===== src/rtl/pio_arb_pkg.sv =====
// Shared types and constants for the PIO arbiter and its round-robin picker.
package pio_arb_pkg;

    typedef enum logic [1:0] {
        IDLE    = 2'd0,
        ISSUE   = 2'd1,
        WAIT_RD = 2'd2,
        RESP    = 2'd3
    } state_t;

    localparam logic [31:0] TIMEOUT_DATA = 32'hDEAD_BEEF;
    localparam logic        PIO_RW_WRITE = 1'b1;
    localparam logic        PIO_RW_READ  = 1'b0;

    // Index width that stays legal (>=1) even for a single-entry vector.
    function automatic int idx_width(input int n);
        return (n > 1) ? $clog2(n) : 1;
    endfunction

endpackage


===== src/rtl/rr_arbiter.sv =====
// Combinational round-robin pick: first requester at or after ptr+1 (mod N).
module rr_arbiter #(
    parameter int N     = 4,
    parameter int IDX_W = (N > 1) ? $clog2(N) : 1
) (
    input  logic [N-1:0]     req,
    input  logic [IDX_W-1:0] ptr,
    output logic [N-1:0]     grant,
    output logic [IDX_W-1:0] idx,
    output logic             any
);

    int cand;

    always_comb begin
        grant = '0;
        idx   = '0;
        any   = 1'b0;
        cand  = 0;
        for (int k = 1; k <= N; k++) begin
            cand = int'(ptr) + k;
            if (cand >= N) cand = cand - N;
            if (!any && req[cand]) begin
                any = 1'b1;
                idx = IDX_W'(cand);
            end
        end
        if (any) grant[idx] = 1'b1;
    end

endmodule


===== src/rtl/pio_arbiter.sv =====
// Round-robin sharing of one single-outstanding PIO target among NUM_REQ requesters.
// Define PIO_ARB_TIMEOUT_EN to enable the read-timeout guard and error completion.
module pio_arbiter
    import pio_arb_pkg::*;
#(
    parameter int NUM_REQ    = 4,
    parameter int ADDR_W     = 32,
    parameter int DATA_W     = 32,
    parameter int RD_TIMEOUT = 16
) (
    input  logic                      clk,
    input  logic                      reset,
    input  logic [NUM_REQ-1:0]        req_vld,
    input  logic [NUM_REQ-1:0]        req_rw,
    input  logic [NUM_REQ*ADDR_W-1:0] req_addr,
    input  logic [NUM_REQ*DATA_W-1:0] req_wdata,
    output logic [NUM_REQ-1:0]        req_ack,
    output logic [DATA_W-1:0]         req_rdata,
    output logic                      req_err,
    output logic                      pio_cmd_vld,
    output logic                      pio_rw,
    output logic [ADDR_W-1:0]         pio_addr,
    output logic [DATA_W-1:0]         pio_data_w,
    input  logic [DATA_W-1:0]         pio_data_r,
    input  logic                      pio_rd_vld
);

    localparam int IDX_W = idx_width(NUM_REQ);

    if (NUM_REQ < 2 || NUM_REQ > 8 || RD_TIMEOUT < 2) begin : g_param_check
        $error("pio_arbiter: NUM_REQ must be 2..8 and RD_TIMEOUT >= 2");
    end

    logic [ADDR_W-1:0] addr_arr  [NUM_REQ];
    logic [DATA_W-1:0] wdata_arr [NUM_REQ];

    for (genvar gi = 0; gi < NUM_REQ; gi++) begin : g_unpack
        assign addr_arr[gi]  = req_addr[gi*ADDR_W +: ADDR_W];
        assign wdata_arr[gi] = req_wdata[gi*DATA_W +: DATA_W];
    end

    state_t               state_reg, state_next;
    logic [IDX_W-1:0]     ptr_reg;
    logic [NUM_REQ-1:0]   grant_oh_reg;
    logic [DATA_W-1:0]    rdata_reg;
    logic                 err_reg;
    logic [NUM_REQ-1:0]   arb_grant;
    logic [IDX_W-1:0]     arb_idx;
    logic                 arb_any;
    logic                 grant_now;
    logic                 timeout_hit;

    rr_arbiter #(
        .N     (NUM_REQ),
        .IDX_W (IDX_W)
    ) u_rr (
        .req   (req_vld),
        .ptr   (ptr_reg),
        .grant (arb_grant),
        .idx   (arb_idx),
        .any   (arb_any)
    );

    assign grant_now = (state_reg == IDLE) && arb_any;

`ifdef PIO_ARB_TIMEOUT_EN
    localparam int             TMR_W    = idx_width(RD_TIMEOUT);
    localparam logic [TMR_W-1:0] TMR_LAST = TMR_W'(RD_TIMEOUT - 2);

    logic [TMR_W-1:0] timer_reg;

    // Timer counts finished WAIT_RD cycles; expiry fires on the cycle whose increment
    // would reach RD_TIMEOUT-1, so the error ack lands RD_TIMEOUT cycles after ISSUE.
    always_ff @(posedge clk) begin
        if (reset) begin
            timer_reg <= '0;
        end else if (state_reg == ISSUE) begin
            timer_reg <= '0;
        end else if (state_reg == WAIT_RD) begin
            timer_reg <= timer_reg + 1'b1;
        end
    end

    assign timeout_hit = (state_reg == WAIT_RD) && !pio_rd_vld && (timer_reg == TMR_LAST);
`else
    assign timeout_hit = 1'b0;
`endif

    always_ff @(posedge clk) begin
        if (reset) begin
            state_reg <= IDLE;
        end else begin
            state_reg <= state_next;
        end
    end

    always_comb begin
        state_next = state_reg;
        case (state_reg)
            IDLE:    if (arb_any) state_next = ISSUE;
            ISSUE:   state_next = (pio_rw == PIO_RW_READ) ? WAIT_RD : RESP;
            WAIT_RD: if (pio_rd_vld || timeout_hit) state_next = RESP;
            RESP:    state_next = IDLE;
            default: state_next = IDLE;
        endcase
    end

    // Completion is only presented during RESP so idle outputs stay at zero.
    always_comb begin
        req_ack   = '0;
        req_rdata = '0;
        req_err   = 1'b0;
        if (state_reg == RESP) begin
            req_ack   = grant_oh_reg;
            req_rdata = rdata_reg;
            req_err   = err_reg;
        end
    end

    always_ff @(posedge clk) begin
        if (reset) begin
            ptr_reg      <= IDX_W'(NUM_REQ - 1);
            grant_oh_reg <= '0;
            pio_cmd_vld  <= 1'b0;
            pio_rw       <= 1'b0;
            pio_addr     <= '0;
            pio_data_w   <= '0;
            rdata_reg    <= '0;
            err_reg      <= 1'b0;
        end else begin
            pio_cmd_vld <= grant_now;
            if (grant_now) begin
                ptr_reg      <= arb_idx;
                grant_oh_reg <= arb_grant;
                pio_rw       <= req_rw[arb_idx];
                pio_addr     <= addr_arr[arb_idx];
                pio_data_w   <= wdata_arr[arb_idx];
                rdata_reg    <= '0;
                err_reg      <= 1'b0;
            end
            if (state_reg == WAIT_RD) begin
                if (pio_rd_vld) begin
                    rdata_reg <= pio_data_r;
                    err_reg   <= 1'b0;
                end else if (timeout_hit) begin
                    rdata_reg <= DATA_W'(TIMEOUT_DATA);
                    err_reg   <= 1'b1;
                end
            end
        end
    end

endmodule

===== config.mk =====
export PLATFORM = ihp-sg13g2
export DESIGN_NAME = pio_arbiter
export DESIGN_NICKNAME = d
export VERILOG_FILES = /design/src/rtl/pio_arb_pkg.sv /design/src/rtl/rr_arbiter.sv /design/src/rtl/pio_arbiter.sv
export SDC_FILE = /design/constraint.sdc
export NUM_CORES = 1
export LEC_CHECK = 0
export ABC_AREA = 1
export BUFFER_PORTS_ARGS = -buffer_cell sg13g2_buf_2
export CAP_MARGIN = 0
export CORE_ASPECT_RATIO = 0.8
export CORE_MARGIN = 22
export CORE_UTILIZATION = 53
export CTS_CLUSTER_DIAMETER = 30
export DETAILED_ROUTE_END_ITERATION = 8
export GPL_TIMING_DRIVEN = 0
export PLACE_DENSITY = 0.89
export SYNTH_ARGS = -nofsm -noshare
export SYNTH_HDL_FRONTEND = slang
export SYNTH_SLANG_ARGS = --single-unit

===== constraint.sdc =====
create_clock -name clk -period 2.5 [get_ports clk]
set_input_delay 0 -clock clk [delete_from_list [all_inputs] [get_ports clk]]
set_output_delay 0 -clock clk [all_outputs]
set_load 0.02 [all_outputs]

===== ihp-sg13g2_excerpts/config.mk =====
# Excerpt of ihp-sg13g2/config.mk
# The design's config.mk overrides what is set with ?=.
export DONT_USE_CELLS += \
sg13g2_lgcp_1 \
sg13g2_sighold \
sg13g2_slgcp_1 \
sg13g2_dfrbp_2
export IO_PLACER_V ?= Metal2
export IO_PLACER_H ?= Metal3
export CORE_MARGIN ?= 17.5
export PLACE_DENSITY ?= 0.65
export MIN_ROUTING_LAYER    ?= Metal2
export MAX_ROUTING_LAYER    ?= Metal5

===== ihp-sg13g2_excerpts/tech.lef =====
# Excerpt of ihp-sg13g2/lef/sg13g2_tech.lef
LAYER Metal1
  TYPE ROUTING ;
  DIRECTION HORIZONTAL ;
  PITCH 0.42 ;
  WIDTH 0.16 ;
END Metal1
LAYER Metal2
  TYPE ROUTING ;
  DIRECTION VERTICAL ;
  PITCH 0.48 ;
  WIDTH 0.20 ;
END Metal2
LAYER Metal3
  TYPE ROUTING ;
  DIRECTION HORIZONTAL ;
  PITCH 0.42 ;
  WIDTH 0.20 ;
END Metal3
LAYER Metal4
  TYPE ROUTING ;
  DIRECTION VERTICAL ;
  PITCH 0.48 ;
  WIDTH 0.20 ;
END Metal4
LAYER Metal5
  TYPE ROUTING ;
  DIRECTION HORIZONTAL ;
  PITCH 0.42 ;
  WIDTH 0.20 ;
END Metal5
# Excerpt of ihp-sg13g2/lef/sg13g2_stdcell.lef
SITE CoreSite
  CLASS CORE ;
  SIZE 0.48 BY 3.78 ;
END CoreSite

===== ihp-sg13g2_excerpts/setRC.tcl =====
# Excerpt of ihp-sg13g2/setRC.tcl
# Resistance in kohm and capacitance in pF, per um of wire. Final timing uses extracted values instead.
set_layer_rc -layer Metal2 -resistance 2.53519E-03 -capacitance 1.69121E-04
set_layer_rc -layer Metal3 -resistance 1.54329E-03 -capacitance 1.82832E-04
set_layer_rc -layer Metal4 -resistance 6.31424E-04 -capacitance 1.66454E-04
set_layer_rc -layer Metal5 -resistance 6.84051E-04 -capacitance 8.57431E-05
set_wire_rc -signal -resistance 2.07259E-03 -capacitance 1.73072E-04
set_wire_rc -clock -resistance 2.48603E-03 -capacitance 1.44812E-04

===== ihp-sg13g2_excerpts/cells.lib =====
/* Excerpt of the cell library that the flow read, with its values unchanged. Cells: for some kinds
   of gate, the type with the most instances after synthesis (run 1). Some cells of the worst setup
   path after synthesis (run 1) are included. Delay tables are given for some arcs of that path. The
   other tables are samples, cut to their first index points. Everything else is left out. */
/* ihp-sg13g2/lib/sg13g2_stdcell_typ_1p20V_25C.lib */
library (sg13g2_stdcell_typ_1p20V_25C) {
  delay_model : table_lookup;
  capacitive_load_unit (1,pf);
  leakage_power_unit : "1pW";
  time_unit : "1ns";
  voltage_unit : "1V";
  input_threshold_pct_fall : 50;
  input_threshold_pct_rise : 50;
  nom_temperature : 25;
  nom_voltage : 1.2;
  output_threshold_pct_fall : 50;
  output_threshold_pct_rise : 50;
  slew_lower_threshold_pct_fall : 20;
  slew_lower_threshold_pct_rise : 20;
  slew_upper_threshold_pct_fall : 80;
  slew_upper_threshold_pct_rise : 80;
  operating_conditions (sg13g2_stdcell_typ_1p20V_25C) {
    process : 1;
    temperature : 25;
    voltage : 1.2;
  }
  lu_table_template (TIMING_DELAY_7x7ds1) {
    variable_1 : input_net_transition;
    variable_2 : total_output_net_capacitance;
  }
  power_lut_template (passive_POWER_7x1ds1) {
    variable_1 : input_transition_time;
  }
  cell (sg13g2_a21oi_1) {
    area : 9.072;
    cell_leakage_power : 114.477;
    pin (Y) {
      direction : "output";
      function : "!((A1*A2)+B1)";
    }
    pin (A1) {
      direction : "input";
      capacitance : 0.00301392;
    }
    pin (A2) {
      direction : "input";
      capacitance : 0.00304949;
    }
    pin (B1) {
      direction : "input";
      capacitance : 0.00287829;
    }
  }
  cell (sg13g2_buf_8) {
    area : 23.5872;
    pin (X) {
      direction : "output";
      function : "A";
      timing () {
        related_pin : "A";
        timing_sense : positive_unate;
        timing_type : combinational;
        cell_rise (TIMING_DELAY_7x7ds1) {
          index_1 ("0.0186, 0.0966, 0.174, 0.3294, 0.6408, 1.263, 2.5074");
          index_2 ("0.001, 0.1872, 0.312, 0.5184, 0.864, 1.44, 2.4");
          values ( \
            "0.0558704, 0.128711, 0.172578, 0.244419, 0.365035, 0.565099, 0.898737", \
            "0.0936785, 0.167695, 0.211413, 0.283443, 0.403843, 0.604508, 0.938082", \
            "0.118276, 0.194256, 0.23788, 0.309986, 0.430223, 0.630608, 0.964049", \
            "0.153844, 0.234287, 0.277558, 0.348997, 0.468887, 0.668695, 1.00243", \
            "0.202884, 0.292883, 0.335451, 0.406911, 0.526009, 0.725633, 1.05896", \
            "0.269509, 0.377137, 0.419155, 0.489546, 0.608051, 0.806617, 1.13888", \
            "0.359444, 0.487487, 0.536873, 0.606497, 0.725066, 0.923544, 1.25452" \
          );
        }
      }
    }
    pin (A) {
      direction : "input";
      capacitance : 0.00856578;
    }
  }
  cell (sg13g2_dfrbpq_1) {
    area : 48.9888;
    cell_leakage_power : 510.516;
    pin (Q) {
      direction : "output";
      function : "IQ";
      timing () {
        related_pin : "CLK";
        timing_sense : non_unate;
        timing_type : rising_edge;
        cell_rise (TIMING_DELAY_7x7ds1) {
          index_1 ("0.0186, 0.0966, 0.174, 0.3294, 0.6408, 1.263, 2.5074");
          index_2 ("0.001, 0.0234, 0.039, 0.0648, 0.108, 0.18, 0.3");
          values ( \
            "0.156312, 0.221556, 0.264872, 0.336742, 0.456284, 0.655461, 0.98727", \
            "0.193883, 0.259702, 0.303134, 0.374646, 0.494267, 0.693571, 1.02603", \
            "0.219552, 0.28525, 0.328671, 0.400172, 0.519756, 0.718981, 1.05283", \
            "0.258003, 0.323679, 0.367198, 0.438686, 0.558207, 0.75734, 1.0894", \
            "0.313349, 0.378983, 0.422406, 0.494019, 0.613563, 0.812697, 1.14462", \
            "0.389671, 0.455303, 0.498808, 0.570266, 0.689911, 0.889149, 1.22102", \
            "0.492522, 0.55849, 0.601935, 0.673454, 0.793027, 0.992345, 1.32417" \
          );
        }
      }
    }
    pin (CLK) {
      direction : "input";
      capacitance : 0.00276968;
      internal_power () {
        rise_power (passive_POWER_7x1ds1) {
          index_1 ("0.0186, 0.0966, 0.174");
          values ( \
            "0.0110468, 0.0106605, 0.0106869" \
          );
        }
      }
    }
    pin (D) {
      direction : "input";
      capacitance : 0.00141962;
    }
    pin (RESET_B) {
      direction : "input";
      capacitance : 0.00508666;
    }
    ff (IQ,IQN) {
      clear : "RESET_B'";
      clocked_on : "CLK";
      next_state : "D";
    }
  }
  cell (sg13g2_nand2_1) {
    area : 7.2576;
    cell_leakage_power : 81.2456;
    pin (Y) {
      direction : "output";
      function : "!(A*B)";
    }
    pin (A) {
      direction : "input";
      capacitance : 0.00288593;
    }
    pin (B) {
      direction : "input";
      capacitance : 0.00297812;
    }
  }
  cell (sg13g2_nor2b_1) {
    area : 9.072;
    cell_leakage_power : 130.258;
    pin (Y) {
      direction : "output";
      function : "!(A+!B_N)";
    }
    pin (A) {
      direction : "input";
      capacitance : 0.00292348;
    }
    pin (B_N) {
      direction : "input";
      capacitance : 0.00226593;
    }
  }
  cell (sg13g2_nor2b_2) {
    area : 12.7008;
    pin (Y) {
      direction : "output";
      function : "!(A+!B_N)";
      timing () {
        related_pin : "B_N";
        timing_sense : positive_unate;
        timing_type : combinational;
        cell_rise (TIMING_DELAY_7x7ds1) {
          index_1 ("0.0186, 0.0966, 0.174, 0.3294, 0.6408, 1.263, 2.5074");
          index_2 ("0.001, 0.0468, 0.078, 0.1296, 0.216, 0.36, 0.6");
          values ( \
            "0.0785573, 0.213982, 0.30378, 0.452294, 0.700361, 1.11411, 1.80351", \
            "0.116584, 0.252127, 0.34221, 0.490906, 0.739416, 1.15316, 1.84362", \
            "0.14183, 0.278166, 0.368214, 0.51686, 0.765546, 1.17908, 1.86885", \
            "0.178896, 0.316831, 0.406917, 0.555457, 0.803968, 1.21797, 1.90772", \
            "0.230183, 0.372619, 0.462722, 0.611102, 0.859727, 1.27363, 1.96328", \
            "0.299348, 0.451771, 0.541562, 0.690273, 0.938432, 1.35275, 2.04218", \
            "0.39223, 0.563752, 0.653312, 0.801278, 1.05065, 1.46385, 2.15312" \
          );
        }
      }
    }
    pin (A) {
      direction : "input";
      capacitance : 0.00567165;
    }
    pin (B_N) {
      direction : "input";
      capacitance : 0.00268047;
    }
  }
}

# ---- The excerpt's cells in the synthesized netlist (run 1)
# cell_type count total_area_um2
set synth_cell_usage {}
lappend synth_cell_usage {nand2_1 200 1451.5}
lappend synth_cell_usage {dfrbpq_1 107 5241.8}
lappend synth_cell_usage {a21oi_1 95 861.8}
lappend synth_cell_usage {nor2b_1 92 834.6}
lappend synth_cell_usage {nor2b_2 11 139.7}
lappend synth_cell_usage {buf_8 9 212.3}
lappend synth_cell_usage {{other types (19)} 510 4512.4}
lappend synth_cell_usage {{all cells} 1024 13254.2}

# ---- Worst setup path after synthesis (run 1), arc by arc
# Ideal clock, no wire load.
dict set report synth_launch {
  kind {register -> register}
  launch_clock_arrival_ns 0.0000
}
# cell_type arc edges input_transition_ns load_cap_pF cell_delay_ns t_out_ns
set synth_path_arcs {}
lappend synth_path_arcs {dfrbpq_1 CLK->Q rise->rise 0.0000 0.0261 0.2199 0.2199}
lappend synth_path_arcs {buf_8 A->X rise->rise 0.1138 0.0358 0.1131 0.3330}
lappend synth_path_arcs {xor2_1 A->X rise->rise 0.0353 0.0090 0.1272 0.4601}
lappend synth_path_arcs {nand2_1 A->Y rise->fall 0.1023 0.0055 0.0768 0.5370}
lappend synth_path_arcs {nand2_2 A->Y fall->rise 0.0578 0.0060 0.0383 0.5752}
lappend synth_path_arcs {nor2_1 B->Y rise->fall 0.0354 0.0028 0.0312 0.6065}
lappend synth_path_arcs {nand2_1 A->Y fall->rise 0.0362 0.0056 0.0417 0.6482}
lappend synth_path_arcs {nor2b_2 B_N->Y rise->rise 0.0382 0.0087 0.1109 0.7592}
lappend synth_path_arcs {buf_8 A->X rise->rise 0.0593 0.0251 0.0851 0.8443}
lappend synth_path_arcs {nor2_2 A->Y rise->fall 0.0278 0.0136 0.0429 0.8872}
lappend synth_path_arcs {buf_8 A->X fall->fall 0.0333 0.0508 0.0876 0.9748}
lappend synth_path_arcs {buf_8 A->X fall->fall 0.0348 0.0523 0.0889 1.0637}
lappend synth_path_arcs {a21oi_2 A1->Y fall->rise 0.0354 0.0023 0.0519 1.1156}
lappend synth_path_arcs {nor2b_1 B_N->Y rise->rise 0.0554 0.0058 0.1156 1.2311}
lappend synth_path_arcs {nor2_2 B->Y rise->fall 0.0714 0.0014 0.0333 1.2645}
dict set report synth_capture {
  arrival_time_ns 1.2645
  required_ns 2.3788
  setup_slack_ns 1.1144
}

==> results of run 1 <==
-- cell families after synthesis --
kind of cell | Yosys count | synth area share (%)
XOR/XNOR | 2 | 0.219
buffers and inverters | 145 | 9.32
flip-flops | 107 | 39.5
AND/OR/NAND/NOR | 599 | 38.9
other | 1 | 0.0548
AO/OA/AOI/OAI | 170 | 12.0
-- metal layers --
metal	share of wire, %	GRT usage [%]	vias to the layer above
Metal1	-	-	4904
Metal2	47	48.1	5188
Metal3	39	25.9	1039
Metal4	14	3.93	14
Metal5	0.23	0.136	-
-- what timing repair did --
action	CTS	global route
setup buffers	0	0
setup endpoints to repair	0	30
hold endpoints to repair	95	4
gates resized for setup	0	6
hold buffers	149	8
-- worst register-to-register path: cells and delay by family, from the launching register on --
| family | cells | stage delay (ns) |
|---|---|---|
| simple gates | 9 | 0.62 |
| xor+xnor | 1 | 0.17 |
| buf+inv | 8 | 1.18 |
| flops | 1 | 0.22 |
-- cells in the final DEF (no fill, tap or decap) --
master / synthesis / layout
dlygate4sd3_1: 0 / 157
nand4_1: 1 / 1
nor2b_1: 92 / 92
o21ai_1: 67 / 67
a221oi_1: 1 / 1
buf_1: 43 / 124
dfrbpq_1: 107 / 106
nand2_2: 7 / 7
nand2_1: 200 / 200
buf_2: 30 / 435
nor2_1: 39 / 39
nor2_2: 13 / 13
a21oi_1: 95 / 95
nor3_1: 28 / 28
and3_1: 1 / 1
inv_1: 52 / 57
buf_8: 9 / 10
nand3_1: 197 / 197
tiehi: 1 / 107
buf_4: 10 / 10
buf_16: 0 / 16
xnor2_1: 1 / 1
xor2_1: 1 / 1
dfrbpq_2: 0 / 1
nor2b_2: 11 / 11
nor3_2: 10 / 10
inv_4: 1 / 1
a21oi_2: 7 / 7
-- cell type report --
| type | count | area share [%] |
|---|---|---|
| multi-input cells | 771 | 31.3 |
| plain buffers | 92 | 4.35 |
| clock inverters | 5 | 0.126 |
| tie cells | 107 | 3.59 |
| inverters | 53 | 1.36 |
| repair buffers | 643 | 31.6 |
| flip-flops and latches | 107 | 24.2 |
| clock buffers | 17 | 3.46 |
-- where the power goes --
group / switching (mW) / internal (mW) / total, mW
combinational: 4.92 / 3.13 / 8.05
sequential: 0.181 / 3.04 / 3.22
clock: 0.537 / 0.965 / 1.50
total: 5.64 / 7.14 / 12.8
-- metrics by stage --
step | worst slack [ns] | utilization (%) | hold slack [ns]
after floorplan | 1.11 | - | 0.105
after global placement | 0.874 | 71.5 | 0.177
after CTS | 0.0186 | 87.0 | 0.00000402
after detailed placement | 0.120 | 74.0 | 0.181
after global routing | 0.0357 | 87.5 | 0.00130
final | 0.197 | 87.5 | 0.0142
-- cells in the mapped netlist (11+ instances only) --
cell type,n,area share [%]
nand2_1,200,11
nor2_2,13,1.1
a21oi_1,95,6.5
nor2_1,39,2.1
nor3_1,28,1.9
inv_1,52,2.1
nor2b_2,11,1.1
nand3_1,197,13
nor2b_1,92,6.3
o21ai_1,67,4.6
dfrbpq_1,107,40
buf_1,43,2.4
buf_2,30,2.1
-- worst paths after layout --
kind | endpoint | startpoint | slack, ns
worst max-delay path | pio_addr[6]$_SDFFE_PP0P_ | ptr_reg[0]$_SDFFE_PP1P_ | 0.20
worst min-delay path | pio_addr[3]$_SDFFE_PP0P_ | req_addr[99] | 0.01
worst max register to register | pio_addr[6]$_SDFFE_PP0P_ | ptr_reg[0]$_SDFFE_PP1P_ | 0.20
worst min register to register | err_reg$_SDFF_PP0_ | err_reg$_SDFF_PP0_ | 0.28
==> metrics.md, run 1 <==
| Metric | Value |
|---|---|
| Total power | `12.8 mW` |
| Main synth FF type | `dfrbpq_1` |
| Fin crit share | `92.1%` |
| Final Critical Period | `~2.3 ns` |
| Max cap viols | `0` |
| Critical path buffers and inverters | `8` |
| Most used cell, CP | `buf_2` |
| Worst-case reg-to-reg path depth | `18` |
| Drt first pass iters | `6` |
| Setup CP Type | `flop to flop` |
| Seq cells post-synth | `107` |
| Worst slew margin | `approximately 88%` |
| Core area | `between 20000 and 25000 µm²` |
| Initial antenna violation count | `0` |
| Hold Path Cell Cnt | `5` |
| Share of cells above drive strength 1 | `between 20 and 30%` |
| Initial core utilization | `a little over half` |
| Seq/Total Area, Yosys | `about 40%` |
| Netlist cell types | `25` |
| Worst Path Max Fanout | `8` |
| Routed Antenna Nets | `0` |
| Slowest CP cell | `dlygate4sd3_1` |
| Avg Inst Size Synth | `around 13 µm²` |
| Clock Sinks | `107` |
| GPL Wtd Cong | `approximately 0.63` |
| ANT cells | `0` |
| Final setup viols | `0` |
| Iteration-0 DRC Markers | `1189` |
| Post-Synthesis Cells | `1024` |
| Achievable Freq | `~430 MHz` |
| WP data required | `2.68 ns` |
| H-tree depth | `4` |
| Avg WL per Cell | `about 33 µm` |
| Pwr Density | `~600 nW/µm²` |
| Filler instances | `just under 800` |
| Min-delay worst type | `input port to flop` |
| Post-route insts no fill | `approximately 1800` |
| Unrepaired setup endpoints after global routing | `no` |
| Vias | `11145` |
| Endpoints failing hold | `0` |
| Root buffer cell | `buf_8` |
| Setup TNS | `0 ns` |
| CTS tree | `done` |
| Violated checks | `fanout limit` |
| Die footprint | `40900 µm²` |
| Die span in y | `between 150 and 200 µm` |
| Final wirelength | `between 50 and 60 mm` |
| Status | `finished, violations left` |
| Nets@finish | `2091` |
| Routed length on Metal3 | `~23 mm` |
| Worst Clk Skew | `roughly 0.013 ns` |
| Crit path cell chain | `buf_8, buf_2, xor2_1, nor2_1, nor2_2, nand2_2, nand3_1, nand2_1, buf_4, buf_8, buf_2, buf_2, buf_2, nand3_1, nand3_1, nor2b_1, dlygate4sd3_1, nor2_1` |
| YS warnings | `1` |
| First-pass GRT wire length | `84.0 mm` |
| Count of final max-slew check failures | `0` |
| Vias in the first global route | `10575` |
| Critical path's largest stage delay | `0.39 ns` |
| Ports | `about 400` |
| Worst setup EP type | `flop` |
| Post-route DRC | `0` |
| Placement row count | `37` |
| Register Area | `between 5000 and 6000 µm²` |
| Max IR drop VDD | `18400 µV` |
| P_leak | `between 400 and 500 nW` |
| CP startpoint kind | `flop` |
| Arrival @ worst endpoint | `2.48 ns` |
| GRT Util Overall | `between 10% and 20%` |
| Worst-margin pin slew | `0.313 ns` |
| Post-DP HPWL | `around 39 mm` |
| Mapped cell area | `13300 µm²` |
| Die W | `approximately 220 µm` |
| Dpl cell area | `18300 µm²` |
| Well Taps | `0` |
| Buffers on Ports | `400` |
| CTS buffer count | `17` |
| Area Growth Syn to Fin | `63.2%` |
| Total gr overflow | `0` |
| Area of the multi-input gates | `6770 µm²` |
| Metal4 wire length | `8.03 mm` |
| Clock latency on the worst-skew pair | `around 0.31 ns` |
| DR vias/cell | `around 6.2` |
| Cell family with most CP delay | `buffers and inverters` |
| Metal2 WL | `~28 mm` |
| Max-fanout violation count | `1` |
| Largest net degree at the start of global routing | `17` |
| Final instance area | `about 22000 µm²` |
| Dpl cells | `approximately 1600` |
| CTS Buffer Depth | `2` |
| CTS clk-pin slew, worst paths | `0.03 ns` |
| Crit path depth | `18` |
Power figures use the tool's default switching activity.
==> inputs of run 2 (changes only) <==
--- a/config.mk
+++ b/config.mk
@@ -10,11 +10,11 @@
 export CAP_MARGIN = 0
 export CORE_ASPECT_RATIO = 0.8
 export CORE_MARGIN = 22
-export CORE_UTILIZATION = 53
+export CORE_UTILIZATION = 44
 export CTS_CLUSTER_DIAMETER = 30
 export DETAILED_ROUTE_END_ITERATION = 8
 export GPL_TIMING_DRIVEN = 0
-export PLACE_DENSITY = 0.89
+export PLACE_DENSITY = 0.88
 export SYNTH_ARGS = -nofsm -noshare
 export SYNTH_HDL_FRONTEND = slang
 export SYNTH_SLANG_ARGS = --single-unit
==> constraint.sdc (replaced) <==
create_clock -name clk -period 2 [get_ports clk]
set_input_delay 0.1 -clock clk [delete_from_list [all_inputs] [get_ports clk]]
set_output_delay 0.1 -clock clk [all_outputs]
set_load 0.02 [all_outputs]
==> run 2 against run 1 <==
The run still ends with fanout limit unresolved. Flip-flop and latch count is the same. Global-route usage shrank 5.5 points. Register-to-register slack lost 0.08 ns. First-iteration DRC count shrank 57%. Sequential share of layout area grew 2.5 points. Hold slack gained 0.00068 ns. Clock skew shrank 0.0096 ns. Clock-buffer cell count is the same.
==> metrics.md, run 2 (synthesized netlist as in run 1, its figures left out) <==
| Metric | Value |
|---|---|
| Largest net degree at the start of global routing | `17` |
| PnR worst setup slack | `between 0.1 and 0.15 ns` |
| Fin crit share | `94.0%` |
| Post-route insts no fill | `about 1700` |
| Routed length on Metal3 | `approximately 22 mm` |
| Commonest non-fill, non-tap cell in the layout | `buf_2` |
| Crit path cell chain | `buf_8, buf_4, xor2_1, nand2_1, nand2_2, nor2_1, nand2_1, nor2b_2, buf_8, buf_8, buf_4, buf_4, buf_4, nand3_1, nand3_1, nor2b_1, nor2_2` |
| Die W | `238 µm` |
| Vias | `roughly 9100` |
| Max cap viols | `0` |
| Buffers on Ports | `400` |
| Initial core utilization | `roughly 45%` |
| Final Critical Period | `roughly 1.9 ns` |
| Achievable Freq | `532 MHz` |
| ANT cells | `0` |
| Post-DP HPWL | `approximately 40 mm` |
| Unrepaired setup endpoints after global routing | `no` |
| Die footprint | `about 47000 µm²` |
| Final wirelength | `48.7 mm` |
| Well Taps | `0` |
| GPL Wtd Cong | `0.632` |
| Dpl cells | `~1600` |
| Clock latency on the worst-skew pair | `0.30 ns` |
| Worst-margin pin slew | `0.236 ns` |
| CTS tree | `done` |
| Total gr overflow | `0` |
| Final setup viols | `0` |
| Slowest CP cell | `dfrbpq_2` |
| CP startpoint kind | `flop` |
| Cell family with most CP delay | `buffers and inverters` |
| Die span in y | `199 µm` |
| Worst setup EP type | `flop` |
| Setup CP Type | `flop to flop` |
| Critical path buffers and inverters | `7` |
| Violated checks | `fanout limit` |
| H-tree depth | `4` |
| Post-route DRC | `0` |
| Max-fanout violation count | `1` |
| Avg WL per Cell | `approximately 30 µm` |
| Area Growth Syn to Fin | `48.1%` |
| Min-delay worst type | `input port to flop` |
| Metal4 wire length | `~2.7 mm` |
| Clock Sinks | `roughly 110` |
| Root buffer cell | `buf_8` |
| Final instance area | `~20000 µm²` |
| Core area | `between 20000 and 30000 µm²` |
| Routed Antenna Nets | `0` |
| Ports | `between 400 and 500` |
| Vias in the first global route | `between 9000 and 10000` |
| Placement row count | `40` |
| Critical path's largest stage delay | `0.22 ns` |
| Dpl cell area | `~18000 µm²` |
| Endpoints failing hold | `0` |
| CTS clk-pin slew, worst paths | `0.03 ns` |
| Initial antenna violation count | `0` |
| CTS Buffer Depth | `2` |
| Metal2 WL | `approximately 24 mm` |
| WP data required | `between 2 and 2.5 ns` |
| CTS buffer count | `17` |
| Drt first pass iters | `5` |
| Worst slew margin | `between 90 and 100%` |
| Hold Slack | `0.0149 ns` |
| Share of cells above drive strength 1 | `between 30 and 40%` |
| Most used cell, CP | `buf_4` |
| Arrival @ worst endpoint | `around 2 ns` |
| DR vias/cell | `roughly 5.5` |
| Pre-CTS setup slack | `-0.318 ns` |
| GRT Util Overall | `13.2%` |
| Count of final max-slew check failures | `0` |
| Worst Clk Skew | `around 0.0037 ns` |
| Commonest cells after routing, fill and taps aside | `buf_2, nand2_1, nand3_1` |
| Iteration-0 DRC Markers | `approximately 500` |
| Worst Path Max Fanout | `8` |
| Nets@finish | `between 1500 and 2000` |
| Status | `finished, violations left` |
| First-pass GRT wire length | `70.0 mm` |
## run 2: changes by cell type in the layout (fill, tap and decap cells not counted)
cell / previous run / this run
dlygate4sd3_1: 157 / 25
buf_1: 124 / 93
buf_2: 435 / 451
buf_4: 10 / 25
buf_8: 10 / 11
## run 2: layer usage
layer	part of all wire, %	global-route usage, %	up-vias
Metal3	44	21.2	358
Metal2	50	32.1	4098
Metal5	0.029	0	-
Metal4	5.6	0.957	2
Metal1	-	-	4631
## run 2: cell type report
type                    instances  area (µm²)
fillers                      1524        9690
multi-input cells             771        6770
flip-flops and latches        107        5240
repair buffers                512        4830
plain buffers                  92         947
tie cells                     107         777
clock buffers                  17         749
inverters                      53         294
clock inverters                 5        27.2
## run 2: repair_timing
item                                   CTS  global route
hold buffers                            24             1
pin swaps                                2             4
resized for setup                       19            36
setup endpoints to repair               74            69
endpoints found under the hold margin   24             1
setup buffers                            1             0
## run 2: path summary, 6_finish.rpt
path / from / endpoint / slack, ns / cells past startpoint
hold reg to reg: err_reg$_SDFF_PP0_ / err_reg$_SDFF_PP0_ / 0.29 / 1
setup reg to reg: ptr_reg[0]$_SDFFE_PP1P_ / pio_rw$_SDFFE_PP0P_ / 0.12 / 17
setup / recovery: ptr_reg[0]$_SDFFE_PP1P_ / pio_rw$_SDFFE_PP0P_ / 0.12 / 17
hold / removal: pio_data_r[6] / rdata_reg[6]$_SDFF_PP0_ / 0.01 / 3
## run 2: tightest hold or removal path: stages
cell,delay [ns]
buf_2,0.06
o21ai_1,0.08
a21oi_1,0.04
## run 2: metrics by stage
step	setup TNS, ns	utilization, %
after floorplan	0	-
after global placement	0	60.2
after detailed placement	-14.32	62.3
after CTS	0	66.5
after global routing	0	67.0
final	0	67.0
Power of run 2 is not shown: default switching activity piles up to over one toggle a cycle in this logic, so the estimate is an artifact.
==> inputs of run 3 (changes only) <==
--- a/config.mk
+++ b/config.mk
@@ -5,16 +5,15 @@
 export SDC_FILE = /design/constraint.sdc
 export NUM_CORES = 1
 export LEC_CHECK = 0
-export ABC_AREA = 1
 export BUFFER_PORTS_ARGS = -buffer_cell sg13g2_buf_2
 export CAP_MARGIN = 0
 export CORE_ASPECT_RATIO = 0.8
 export CORE_MARGIN = 22
-export CORE_UTILIZATION = 44
+export CORE_UTILIZATION = 42
 export CTS_CLUSTER_DIAMETER = 30
 export DETAILED_ROUTE_END_ITERATION = 8
 export GPL_TIMING_DRIVEN = 0
-export PLACE_DENSITY = 0.88
+export PLACE_DENSITY = 0.87
 export SYNTH_ARGS = -nofsm -noshare
 export SYNTH_HDL_FRONTEND = slang
 export SYNTH_SLANG_ARGS = --single-unit
==> run 3 against run 2 <==
The run still ends with fanout limit unresolved. Utilization fell by 1.5 points. First-iteration DRC count rose by 8.3%. Register-to-register slack improved by 0.06 ns. Cell count fell by 17%. Clock skew rose by 0.0041 ns. Hold slack improved by 0.0056 ns. Wire length fell by 7.3%. Die area fell by 6.1%. Global-route usage fell by 0.18 points.
==> metrics.md, run 3 <==
| Metric | Value |
|---|---|
| Nets@finish | `approximately 1700` |
| P_leak | `722 nW` |
| Vias in the first global route | `roughly 8200` |
| Top-count cell post-synth | `a21oi_1` |
| Worst-margin pin slew | `slightly below 0.4 ns` |
| Root buffer cell | `buf_8` |
| Violated checks | `fanout limit` |
| Filler instances | `between 1000 and 1500` |
| CTS Buffer Depth | `2` |
| GPL Wtd Cong | `between 0.6 and 0.7` |
| Worst Clk Skew | `approximately 0.0078 ns` |
| Total power | `8.68 mW` |
| Final core occ | `between 60% and 70%` |
| Pre-CTS setup slack | `-0.148 ns` |
| Cell accounting for the most synthesized area | `dfrbpq_1` |
| Total gr overflow | `0` |
| CTS buffer count | `17` |
| Achievable Freq | `approximately 550 MHz` |
| Top post-synthesis cells by area | `dfrbpq_1, a21oi_1, o21ai_1, a221oi_1, mux2_1` |
| Final wirelength | `45.1 mm` |
| PnR worst setup slack | `around 0.18 ns` |
| Commonest cells after routing, fill and taps aside | `buf_2, a21oi_1, buf_1` |
| Die footprint | `44500 µm²` |
| Worst Path Max Fanout | `8` |
| Dpl cells | `roughly 1300` |
| Max-fanout violation count | `1` |
| Ports | `about 400` |
| Seq/Total Area, Yosys | `between 40% and 50%` |
| Initial antenna violation count | `0` |
| Die span in y | `slightly below 200 µm` |
| Final instance area | `18000 µm²` |
| Arrival @ worst endpoint | `2.00 ns` |
| CTS tree | `done` |
| Largest net degree at the start of global routing | `17` |
| Dpl cell area | `around 17000 µm²` |
| Post-synth top area share | `44.9%` |
| Endpoints failing hold | `0` |
| Count of final max-slew check failures | `0` |
| Share of cells above drive strength 1 | `around a third` |
| YS warnings | `1` |
| Buffer count from post-CTS setup fixing | `0` |
| Metal4 wire length | `around 2.1 mm` |
| Initial core utilization | `between 40% and 50%` |
| ANT cells | `0` |
| GRT Util Overall | `between 10% and 20%` |
| Clock latency on the worst-skew pair | `about 0.30 ns` |
| Well Taps | `0` |
| Commonest non-fill, non-tap cell in the layout | `buf_2` |
| Netlist cell types | `28` |
| Die W | `230 µm` |
| Avg Inst Size Synth | `15.6 µm²` |
| Setup CP Type | `flop to flop` |
| Max IR drop VDD | `approximately 13000 µV` |
| Post-route insts no fill | `~1400` |
| Unrepaired setup endpoints after global routing | `no` |
| Main synth FF type | `dfrbpq_1` |
| Status | `finished, violations left` |
| Top cells by count, synth | `a21oi_1, dfrbpq_1, o21ai_1` |
| Routed length on Metal3 | `20.1 mm` |
| Pwr Density | `just under 500 nW/µm²` |
| Area Growth Syn to Fin | `53.9%` |
| Fin crit share | `between 90% and 100%` |
| Buffers on Ports | `397` |
| Post-Synthesis Cells | `~750` |
| First-pass GRT wire length | `approximately 64 mm` |
| Drt first pass iters | `5` |
| Worst setup EP type | `flop` |
| Clock Sinks | `107` |
| CTS clk-pin slew, worst paths | `approximately 0.030 ns` |
| Min-delay worst type | `input port to flop` |
| Seq cells post-synth | `roughly 110` |
| Vias | `roughly 8000` |
| Final setup viols | `0` |
| Worst slew margin | `a little over four fifths` |
| Placement row count | `39` |
| Avg WL per Cell | `roughly 33 µm` |
| Max cap viols | `0` |
| Metal2 WL | `22.9 mm` |
| Final Critical Period | `roughly 1.8 ns` |
| H-tree depth | `4` |
| Core area | `between 20000 and 30000 µm²` |
| Routed Antenna Nets | `0` |
| DR vias/cell | `~5.8` |
| Iteration-0 DRC Markers | `550` |
| WP data required | `about 2.2 ns` |
| Post-route DRC | `0` |
| Post-DP HPWL | `approximately 37 mm` |
| Mapped cell area | `11700 µm²` |
| CP startpoint kind | `flop` |
-- run 3: worst paths after layout --
check / from / to / slack, ns / cells after the start
worst max-delay path: ptr_reg[1]$_SDFFE_PP1P_ / pio_addr[30]$_SDFFE_PP0P_ / 0.18 / 10
worst min-delay path: req_wdata[31] / pio_data_w[31]$_SDFFE_PP0P_ / 0.02 / 3
worst max register to register: ptr_reg[1]$_SDFFE_PP1P_ / pio_addr[30]$_SDFFE_PP0P_ / 0.18 / 10
worst min register to register: err_reg$_SDFF_PP0_ / err_reg$_SDFF_PP0_ / 0.29 / 1
-- run 3: timing repair --
item,in CTS,in global routing
resized for setup,0,1
setup endpoints to repair,0,8
hold endpoints to repair,36,1
hold buffers,36,1
-- run 3: critical path: stages, from the launching register on --
cell and delay (ns):
dfrbpq_1 0.21, buf_2 0.11, buf_1 0.15, nor2_1 0.09
a221oi_1 0.14, buf_4 0.17, buf_2 0.18, buf_8 0.12
buf_1 0.20, mux2_1 0.23, a21o_1 0.11
-- run 3: metrics by stage --
stage,hold slack [ns],setup TNS (ns)
floorplan,0.206,0
global placement,0.271,0
detailed placement,0.278,-2.03
CTS,0.00121,0
global route,0.00184,0
finish,0.0204,0
-- run 3: logic make-up (layout without fill, tap and decap cells) --
family | count (synthesis) | after routing | synth area share [%]
mux | 30 | 30 | 4.66
xor+xnor | 1 | 1 | 0.124
simple gates | 177 | 177 | 12.7
compound gates | 342 | 342 | 30.0
flops | 107 | 107 | 44.9
other cells | 1 | 107 | 0.0621
buf+inv | 90 | 620 | 7.57
-- run 3: routing by layer --
metal | GRT usage (%) | share of wire [%]
Metal5 | 0.0614 | 0.21
Metal4 | 0.416 | 4.7
Metal3 | 20.7 | 44
Metal2 | 32.5 | 51
-- run 3: cell type report --
class | instances | area (µm²) | area share [%]
Tie cell | 107 | 777 | 4.32
Clock inverter | 5 | 27.2 | 0.151
Inverter | 7 | 38.1 | 0.212
Multi-Input combinational cell | 550 | 5550 | 30.9
Sequential cell | 107 | 5240 | 29.2
Buffer | 83 | 846 | 4.70
Timing Repair Buffer | 508 | 4740 | 26.4
Clock buffer | 17 | 749 | 4.17
-- run 3: report_power, final --
part | switching [mW] | internal, mW
logic | 1.77 | 1.25
clock network | 0.643 | 1.21
registers | 0.193 | 3.62
total | 2.60 | 6.08
